===== src/rtl/alu_arbiter.sv =====
// Two-requester round-robin front end for one shared, externally supplied ALU.
// A single transaction is in flight at a time: accept, execute for one cycle, hold the response.
module alu_arbiter #(
  parameter int N = 4
) (
  input  logic           clk,
  input  logic           rst,
  input  logic [1:0]     req_valid,
  output logic [1:0]     req_ready,
  input  logic [7:0]     req_op,
  input  logic [2*N-1:0] req_a,
  input  logic [2*N-1:0] req_b,
  input  logic [1:0]     req_flag,
  output logic [1:0]     rsp_valid,
  input  logic [1:0]     rsp_ready,
  output logic [N-1:0]   rsp_result,
  output logic           rsp_err,
  output logic [N-1:0]   alu_a,
  output logic [N-1:0]   alu_b,
  output logic           alu_flag,
  output logic [3:0]     alu_ctrl,
  input  logic [N-1:0]   alu_result,
  output logic           busy
);

  typedef enum logic [1:0] {
    IDLE = 2'd0,
    EXEC = 2'd1,
    RESP = 2'd2
  } state_e;

  state_e         state_q;
  logic           last_q;
  logic           owner_q;
  logic           illegal_q;

  logic           gnt_d;
  logic [3:0]     op_d;
  logic [N-1:0]   a_d;
  logic [N-1:0]   b_d;
  logic           flag_d;
  logic           hs;

  // A tie goes to the requester that was not served last; a lone request always wins.
  function automatic logic rr_pick(input logic [1:0] valid, input logic last);
    if (valid == 2'b11) return ~last;
    return valid[1];
  endfunction

  always_comb begin
    gnt_d     = rr_pick(req_valid, last_q);
    op_d      = gnt_d ? req_op[7:4]       : req_op[3:0];
    a_d       = gnt_d ? req_a[2*N-1:N]    : req_a[N-1:0];
    b_d       = gnt_d ? req_b[2*N-1:N]    : req_b[N-1:0];
    flag_d    = gnt_d ? req_flag[1]       : req_flag[0];
    req_ready = 2'b00;
    if (state_q == IDLE && req_valid != 2'b00) begin
      req_ready = gnt_d ? 2'b10 : 2'b01;
    end
  end

  assign hs   = |req_ready;
  assign busy = (state_q != IDLE);

  always_ff @(posedge clk) begin
    if (rst) begin
      state_q    <= IDLE;
      last_q     <= 1'b1;
      owner_q    <= 1'b0;
      illegal_q  <= 1'b0;
      rsp_valid  <= 2'b00;
      rsp_result <= '0;
      rsp_err    <= 1'b0;
      alu_a      <= '0;
      alu_b      <= '0;
      alu_flag   <= 1'b0;
      alu_ctrl   <= 4'd0;
    end else begin
      case (state_q)
        IDLE: begin
          if (hs) begin
            owner_q   <= gnt_d;
            illegal_q <= op_d[3];
            // Illegal opcodes never reach the ALU; its inputs keep the previous operation.
            if (!op_d[3]) begin
              alu_ctrl <= op_d;
              alu_a    <= a_d;
              alu_b    <= b_d;
              alu_flag <= flag_d;
            end
            state_q <= EXEC;
          end
        end
        EXEC: begin
          rsp_result <= illegal_q ? '0 : alu_result;
          rsp_err    <= illegal_q;
          rsp_valid  <= owner_q ? 2'b10 : 2'b01;
          state_q    <= RESP;
        end
        RESP: begin
          if (rsp_ready[owner_q]) begin
            rsp_valid <= 2'b00;
            last_q    <= owner_q;
            state_q   <= IDLE;
          end
        end
        default: begin
          rsp_valid <= 2'b00;
          state_q   <= IDLE;
        end
      endcase
    end
  end

endmodule


===== config.mk =====
export PLATFORM = ihp-sg13g2
export DESIGN_NAME = alu_arbiter
export DESIGN_NICKNAME = d
export VERILOG_FILES = /design/src/rtl/alu_arbiter.sv
export SDC_FILE = /design/constraint.sdc
export NUM_CORES = 1
export LEC_CHECK = 0
export ABC_AREA = 0
export BUFFER_PORTS_ARGS = -buffer_cell sg13g2_buf_2
export CAP_MARGIN = 0
export CORE_AREA = 20 20 90 93
export DETAILED_ROUTE_END_ITERATION = 10
export DIE_AREA = 0 0 110 113
export PLACE_DENSITY = 0.81
export SYNTH_ARGS = -nofsm -noshare
export SYNTH_HDL_FRONTEND = slang
export SYNTH_SLANG_ARGS = --single-unit

===== constraint.sdc =====
create_clock -name clk -period 1.4 [get_ports clk]
set_clock_uncertainty 0.05 [all_clocks]
set_input_delay 0.14 -clock clk [delete_from_list [all_inputs] [get_ports clk]]
set_output_delay 0.14 -clock clk [all_outputs]
set_load 0.02 [all_outputs]

# After elaboration in Yosys (flattened, before gate mapping)
# Cells that the tools add are included.
# totals
register_bits	24
out_inout_bits	23
# classes
order_cmp	1
n_reduce_logical	10
n_mux	17
bitwise	3
n_eq_ne	5
# op_table
op	count
4-bit two-way mux	4
2-bit one-hot mux with 3 select lines	2
2-bit two-way mux	5
2-bit AND reduction	4
1-bit two-way mux	6
2-bit equality test, second input constant	2
2-bit != test, second input constant	2
2-bit nonzero test	2
1-bit inverter	3
3-bit AND reduction	1
2-bit by 1-bit equality test with 1-bit output, second input constant	1
2-bit zero test	1
1-bit by 2-bit less-than comparator with 1-bit output, second input constant	1
2-bit OR reduction	1
1-bit logical AND	1

# Logic depth before layout (Yosys ltp)
# Gate-level depths: netlist (run 1).
# logic_depth
word_depth	8
depth_mapped	7
mapped_depth_nobuf	5

# Worst setup path after synthesis (run 1)
# Ideal clock, no wire load.
# synth_timing
path_type	flip-flop to flip-flop
startpoint	register state_q[0]
endpoint	register alu_a[0]
setup_slack_ps	341
required_time_ps	1222
synth_period_minus_slack_ps	1059
stages_incl_launch_ff	7
setup_ps	128
t_arrival_ps	882
cell_sequence	dfrbpq_1 nor2_2 nand3b_1 o21ai_1 buf_8 nor2_1 nor3_2
# synth_via
elab_chain_len	5
# synth_lines
element	line_no	text
start, declared	32	state_e state_q;
start signal, assigned	67	state_q <= IDLE;
start signal, assigned	91	state_q <= EXEC;
start signal, assigned	98	state_q <= RESP;
2-bit zero test (*)	57, 79	
1-bit logical AND	57	if (state_q == IDLE && req_valid != 2'b00) begin
2-bit two-way mux	57	
2-bit OR reduction	62	assign hs = |req_ready;
3-bit AND reduction (no source line) (*)	n/a	
end signal, assigned	74	alu_a <= '0;
end signal, assigned	87	alu_a <= a_d;
end, declared	18	output logic [N-1:0] alu_a,
# Every way passes the cells marked *; elsewhere a longest branch is shown, timed or not.
# A chain may end at the register's enable or synchronous reset.

# Worst setup path in the final report (run 1)
# layout_timing
startpoint	register state_q[0]
endpoint	register alu_ctrl[2]
# layout_via
elab_chain_len	5
# layout_lines
element	line_no	text
2-bit zero test (*)	57, 79	
1-bit logical AND	57	
2-bit two-way mux	57	
2-bit OR reduction	62	
3-bit AND reduction (no source line) (*)	n/a	
end signal, assigned	86	alu_ctrl <= op_d;
end, declared	21	output logic [3:0] alu_ctrl,
# Marks and branches as above.

==> results of run 1 <==
-- layout by cell type, fill, tap and decap left out, drive strengths merged --
| master | n |
|---|---|
| inv | 4 |
| nor3 | 13 |
| nor2b | 3 |
| nand2 | 10 |
| dfrbpq | 24 |
| nand2b | 2 |
| tielo | 1 |
| nand4 | 1 |
| mux2 | 14 |
| a221oi | 1 |
| and2 | 3 |
| a21oi | 10 |
| tiehi | 24 |
| nor2 | 33 |
| nand3b | 5 |
| buf | 70 |
| o21ai | 3 |
-- metal layers --
metal	GRT usage [%]	part of all wire [%]
Metal3	8.94	42
Metal4	0	2.3
Metal5	0	0
Metal2	15.6	55
-- cell usage after synthesis --
cell,instances
nor2_1,32
buf_8,1
nand4_1,1
nand2_1,10
tiehi,1
inv_1,4
nor3_1,4
o21ai_1,3
buf_4,1
mux2_1,14
tielo,1
a21oi_1,10
and2_1,3
nor2_2,1
buf_1,4
nand3b_1,5
nor3_2,9
dfrbpq_1,24
nand2b_1,2
a221oi_1,1
buf_2,2
nor2b_1,3
-- stage by stage --
step	cell area (sq um)	total power, uW	setup WS, ns	hold slack [ns]
6_report	3060	1560	0.161	0.0855
5_1_grt	3060	1620	0.0235	0.0834
4_1_cts	3060	1570	0.169	0.0781
3_5_place_dp	2990	1300	0.184	0.235
3_3_place_gp	2990	1290	0.264	0.230
2_1_floorplan	2500	1200	0.341	0.208
-- worst max-delay path by stage --
stage	startpoint	depth (start not counted)	end	slack (ns)
2_1_floorplan	state_q[0]	6	alu_a[0]	0.34
3_3_place_gp	req_valid[0]	7	alu_a[2]	0.26
3_5_place_dp	state_q[0]	6	alu_ctrl[2]	0.18
4_1_cts	state_q[0]	6	alu_ctrl[2]	0.17
5_1_grt	state_q[0]	6	alu_flag	0.02
6_report	state_q[0]	6	alu_ctrl[2]	0.16
-- power by group --
part           internal, uW  total, uW  switching, uW
Clock                   132        272            140
Combinational           123        267            144
Sequential              995       1020           24.9
-- cell type report --
| type | count | share of cell area [%] |
|---|---|---|
| Clock buffer | 5 | 2.37 |
| Inverter | 4 | 0.712 |
| Multi-Input combinational cell | 98 | 33.7 |
| Sequential cell | 24 | 38.4 |
| Tie cell | 25 | 5.93 |
| Timing Repair Buffer | 65 | 18.8 |
-- sequential cells by signal, indices dropped and copies added (netlist names) --
signal and count:
illegal_q 1, alu_a 4, owner_q 1, state_q 2
alu_b 4, rsp_err 1, alu_ctrl 3, alu_flag 1
rsp_valid 2, rsp_result 4, last_q 1
-- worst max-delay path: cells and delay by family, from the launching register on --
kind                   cells  cell delay [ns]
flip-flops                 1             0.24
buffers and inverters      1             0.21
AO/OA/AOI/OAI              1             0.17
AND/OR/NAND/NOR            4             0.45
-- cell families after synthesis --
family / share of synthesized area (%)
compound gates: 5.69
other cells: 0.623
mux: 10.9
flops: 50.5
simple gates: 27.7
buf+inv: 4.60
==> metrics.csv, run 1 <==
stage,metric,value,unit
clocking,Post-CTS Resized,0,
setup_path,Crit Path Category,reg -> reg,
floorplan,Die H,113,microns
placement,hpwl dp,4300,microns
finish,multi-input logic area,1030,sq um
yosys,synth top area cells,"dfrbpq_1 (50%), mux2_1 (11%), nor2_1 (10%)",
setup_path,R2R Setup Slk,0.16,ns
grt,number of global-route vias before repair,1189,
timing,"Slew Viols, Final",0,
clocking,CTS max path bufs,2,
detailed_routing,1st-pass router iterations,4,
worst_hold_path,hold_sp,rst,
pwr,VDD IR max,6520,uV
timing,Slew HR,90.0,%
setup_path,worst reg2reg path depth,6,
grt,initial antenna violation count,0,
detailed_routing,Vias/cell,5.06,
setup_path,critical path data required time,1.42,ns
finish,Layout fillers,262,
setup_path,Worst path slowest cell,dfrbpq_1,
finish,Reg area,1180,sq um
timing,max-fanout violation count,0,
floorplan,Tap Cells,0,
detailed_routing,DRT iter0 DRCs,50,
timing,Worst Tran Pin Value,0.251,ns
status,status,finished clean,
yosys,synthesized instance count,136,
yosys,sequential area share after synthesis,50.5,%
timing,min cycle time layout,1.24,ns
setup_path,CP endpoint kind,register,
detailed_routing,Residual DRC,0,
timing,Fin Setup TNS,0,ns
grt,first-pass GRT wire length,7750,microns
floorplan,Die X,110,microns
finish,area delta synth->final,31.3,%
yosys,cell area after synthesis,2330,sq um
clocking,Sink Count,24,
timing,RSZ-0062 raised after global routing,false,
clocking,H-tree levels,2,
detailed_routing,Metal4 wire length,114,microns
detailed_routing,Routed Metal3 length,2140,microns
setup_path,"Data arrival, critical path",1.26,ns
finish,share of layout cells above drive strength 1,32.6,%
worst_hold_path,WHS Endpoint,alu_b[3],
clocking,Num CTS Buffers,5,
setup_path,RR Startpoint,state_q[0],
clocking,Post-CTS Setup Inserts,0,
grt,Tot GR Track Use,5.88,%
clocking,Clock Pin Slew Worst Setup and Hold Paths,0.05,ns
yosys,post-synth top area share,50.5,%
yosys,Yosys reg bits,24,
finish,"Core Util, Final",64.6,%
floorplan,Die ar.,12400,sq um
detailed_routing,wire per inst,22.8,microns
timing,final setup fails,0,
finish,Antenna Cells,0,
setup_path,largest fanout on the critical path,8,
setup_path,Worst setup SP type,register,
clocking,CTS tree,built,
floorplan,std cell rows,18,
setup_path,"Critical Path, Cell by Cell",nor2_2 > nand3b_1 > o21ai_1 > buf_1 > nor2_1 > nor3_2,
job,max_cap viols,0,
finish,Layout Nets,259,
clocking,clk root buf,buf_4,
timing,Max Freq,807,MHz
setup_path,delay of the slowest critical-path stage,0.24,ns
setup_path,r2r endpoint,alu_ctrl[2],
clocking,Clock Latency Late Sink,0.19,ns
placement,Port Buffer Count,57,
detailed_routing,Detail Route Antenna Nets,0,
yosys,"area leader, netlist",dfrbpq_1,
floorplan,IO Pins,59,
detailed_routing,Routed WL,5030,microns
floorplan,core area,4740,sq um
worst_hold_path,hold-critical path depth,2,
timing,final hold vios,0,
grt,Overflow after GRT,0,
yosys,synthesized area per cell,17.1,sq um
placement,routability cong.,0.571,
detailed_routing,routed vias,1118,
clocking,hold_buf cts,0,
timing,period utilization,88.5,%
detailed_routing,Metal2 WL,2780,microns
floorplan,initial core utilization,49.2,%
worst_hold_path,worst min-delay path class,in -> reg,
grt,pin count of the biggest net entering global routing,9,
placement,Cell Count Post-Placement,216,
finish,Non-Filler Instances,221,
yosys,total number of yosys warnings,1,
pwr,PD cells,509,nW/um^2
yosys,"Distinct cells, synth",22,
pwr,Leak,0.117,uW
Note: power is estimated with default switching activity, not from simulation.
==> run 2, diff against run 1 <==
--- a/config.mk
+++ b/config.mk
@@ -8,10 +8,13 @@
 export ABC_AREA = 0
 export BUFFER_PORTS_ARGS = -buffer_cell sg13g2_buf_2
 export CAP_MARGIN = 0
-export CORE_AREA = 20 20 90 93
+export CELL_PAD_IN_SITES_DETAIL_PLACEMENT = 1
+export CELL_PAD_IN_SITES_GLOBAL_PLACEMENT = 2
+export CORE_AREA = 20 20 110 113
 export DETAILED_ROUTE_END_ITERATION = 10
-export DIE_AREA = 0 0 110 113
-export PLACE_DENSITY = 0.81
+export DIE_AREA = 0 0 130 133
+export MAX_ROUTING_LAYER = Metal4
+export PLACE_DENSITY_LB_ADDON = 0.3
 export SYNTH_ARGS = -nofsm -noshare
 export SYNTH_HDL_FRONTEND = slang
 export SYNTH_SLANG_ARGS = --single-unit
==> run 2 against run 1 <==
Maximum frequency increased by 0.93%; final area increased by 0.12%; largest power group unchanged; clock power increased by 2%; highest routed layer unchanged; global-route usage increased by 0.73 points; cell count unchanged; worst hold slack got worse by 0.039 ns; register-to-register slack about the same; critical path depth unchanged; power increased by 0.66%; combinational power increased by 1%.
==> metrics.csv, run 2 (synthesis gave the netlist of run 1 again) <==
stage,metric,value,unit
timing,Slew HR,88.0,%
placement,Cell Count Post-Placement,216,
pwr,Leak,0.290,uW
finish,share of layout cells above drive strength 1,33.5,%
floorplan,initial core utilization,29.9,%
setup_path,Worst path slowest cell,dfrbpq_1,
timing,period utilization,87.7,%
grt,Tot GR Track Use,6.61,%
timing,"Slew Viols, Final",0,
setup_path,WP buf/inv,1,
setup_path,Worst setup SP type,register,
detailed_routing,Residual DRC,0,
finish,Non-Filler Instances,221,
job,max_cap viols,0,
grt,first-pass GRT wire length,8860,microns
floorplan,core area,7800,sq um
setup_path,worst reg2reg path depth,6,
timing,RSZ-0062 raised after global routing,false,
grt,number of global-route vias before repair,1272,
clocking,CTS tree,built,
timing,Worst Tran Pin Value,0.302,ns
detailed_routing,DRT iter0 DRCs,47,
clocking,Sink Count,24,
pwr,PD cells,512,nW/um^2
setup_path,CP endpoint kind,register,
clocking,CTS max path bufs,2,
setup_path,delay of the slowest critical-path stage,0.24,ns
timing,Max Freq,815,MHz
floorplan,Tap Cells,0,
detailed_routing,1st-pass router iterations,3,
setup_path,largest fanout on the critical path,8,
detailed_routing,Vias/cell,4.90,
floorplan,std cell rows,23,
finish,"commonest non-fill, non-tap cell in the layout",buf_2,
finish,Antenna Cells,0,
timing,min cycle time layout,1.23,ns
clocking,Clock Pin Slew Worst Setup and Hold Paths,0.04,ns
grt,pin count of the biggest net entering global routing,9,
timing,max-fanout violation count,0,
setup_path,"Critical Path, Cell by Cell",nor2_2 > nand3b_1 > o21ai_1 > buf_2 > nor2_1 > nor3_2,
grt,Overflow after GRT,0,
setup_path,"Data arrival, critical path",1.24,ns
timing,final setup fails,0,
detailed_routing,wire per inst,25.7,microns
detailed_routing,routed vias,1084,
clocking,Num CTS Buffers,5,
setup_path,Worst Setup EP,alu_a[0],
clocking,H-tree levels,2,
finish,Layout fillers,566,
setup_path,RR Startpoint,state_q[0],
finish,Largest regs,"alu_a: 4 flops, alu_b: 4 flops, rsp_result: 4 flops",
setup_path,r2r endpoint,alu_a[0],
finish,area delta synth->final,31.5,%
pwr,VDD IR max,3150,uV
worst_hold_path,worst min-delay path class,in -> reg,
setup_path,critical path data required time,1.42,ns
placement,routability cong.,0.648,
setup_path,CP top delay family,simple AND/OR/NAND/NOR gates,
status,status,finished clean,
timing,final hold vios,0,
clocking,Clock Latency Late Sink,0.19,ns
floorplan,Die H,133,microns
floorplan,Die X,130,microns
floorplan,IO Pins,59,
finish,most frequent cells in the layout,"buf_2 (59), nor2_1 (32), dfrbpq_1 (24), tiehi (24), mux2_1 (14)",
placement,hpwl dp,4800,microns
clocking,Post-CTS Setup Inserts,0,
setup_path,Levels on crit path,6,
setup_path,Crit Path Category,reg -> reg,
clocking,clk root buf,buf_4,
floorplan,Die ar.,17300,sq um
setup_path,R2R Setup Slk,0.17,ns
detailed_routing,Detail Route Antenna Nets,0,
worst_hold_path,hold-critical path depth,2,
timing,Fin Setup TNS,0,ns
detailed_routing,Routed WL,5670,microns
finish,Layout Nets,259,
grt,initial antenna violation count,0,
placement,Port Buffer Count,57,
setup_path,Crit. Startpoint,state_q[0],
[run 2: cell count changes in the layout (fill, tap and decap cells not counted)]
cell | previous run | this run
buf_1 | 8 | 6
buf_2 | 57 | 59
[run 2: worst reg2reg max path, delay by kind of cell (launching register included)]
kind / cells / stage delay (ns)
DFF: 1 / 0.24
AOI/OAI and AO/OA: 1 / 0.20
buffers and inverters: 1 / 0.18
and+or+nand+nor: 4 / 0.43
[run 2: what timing repair did]
item                                    in CTS  in global routing
resized for setup                            0                  1
hold buffers                                 0                  0
endpoints found under the setup margin       0                  8
[run 2: final cells by class]
type                       count  area, sq um  share of cell area (%)
sequential                    24         1180                    38.4
clock buffer                   5         72.6                    2.37
timing repair buffer          65          579                    18.9
tie                           25          181                    5.92
multi-input combinational     98         1030                    33.7
inverter                       4         21.8                   0.711
[run 2: layer usage]
layer   vias to the layer above  share of wire [%]  wire length, microns  track usage [%]
Metal1                      616                  -                     -                -
Metal2                      464                 59                  3330             12.7
Metal3                        4                 41                  2330             6.95
Metal4                        0               0.26                    15                0
Metal5                        -                  0                     0                -
[run 2: worst min path at each step]
stage / start / to / slack [ns]
finish: rst / rsp_result[1] / 0.05
global route: rst / rsp_result[1] / 0.06
CTS: rst / rsp_result[1] / 0.05
detailed placement: rsp_result[2] / rsp_result[2] / 0.24
global placement: rsp_result[1] / rsp_result[1] / 0.23
floorplan: alu_result[0] / rsp_result[0] / 0.21
[run 2: through the flow]
step	setup slack [ns]	hold slack [ns]	total power [uW]	area, sq um	utilization [%]
2_1_floorplan	0.341	0.208	1200	2500	-
4_1_cts	0.102	0.0539	1590	3060	39.2
6_report	0.173	0.0465	1570	3060	39.2
5_1_grt	0.0254	0.0564	1640	3060	39.2
3_3_place_gp	0.183	0.230	1300	2990	38.3
3_5_place_dp	0.127	0.241	1310	2990	38.3
[run 2: report_power, final]
group / total [uW] / switching, uW / internal [uW]
Combinational: 271 / 147 / 124
Clock: 278 / 146 / 132
Sequential: 1020 / 25.4 / 994
Total: 1570 / 318 / 1250
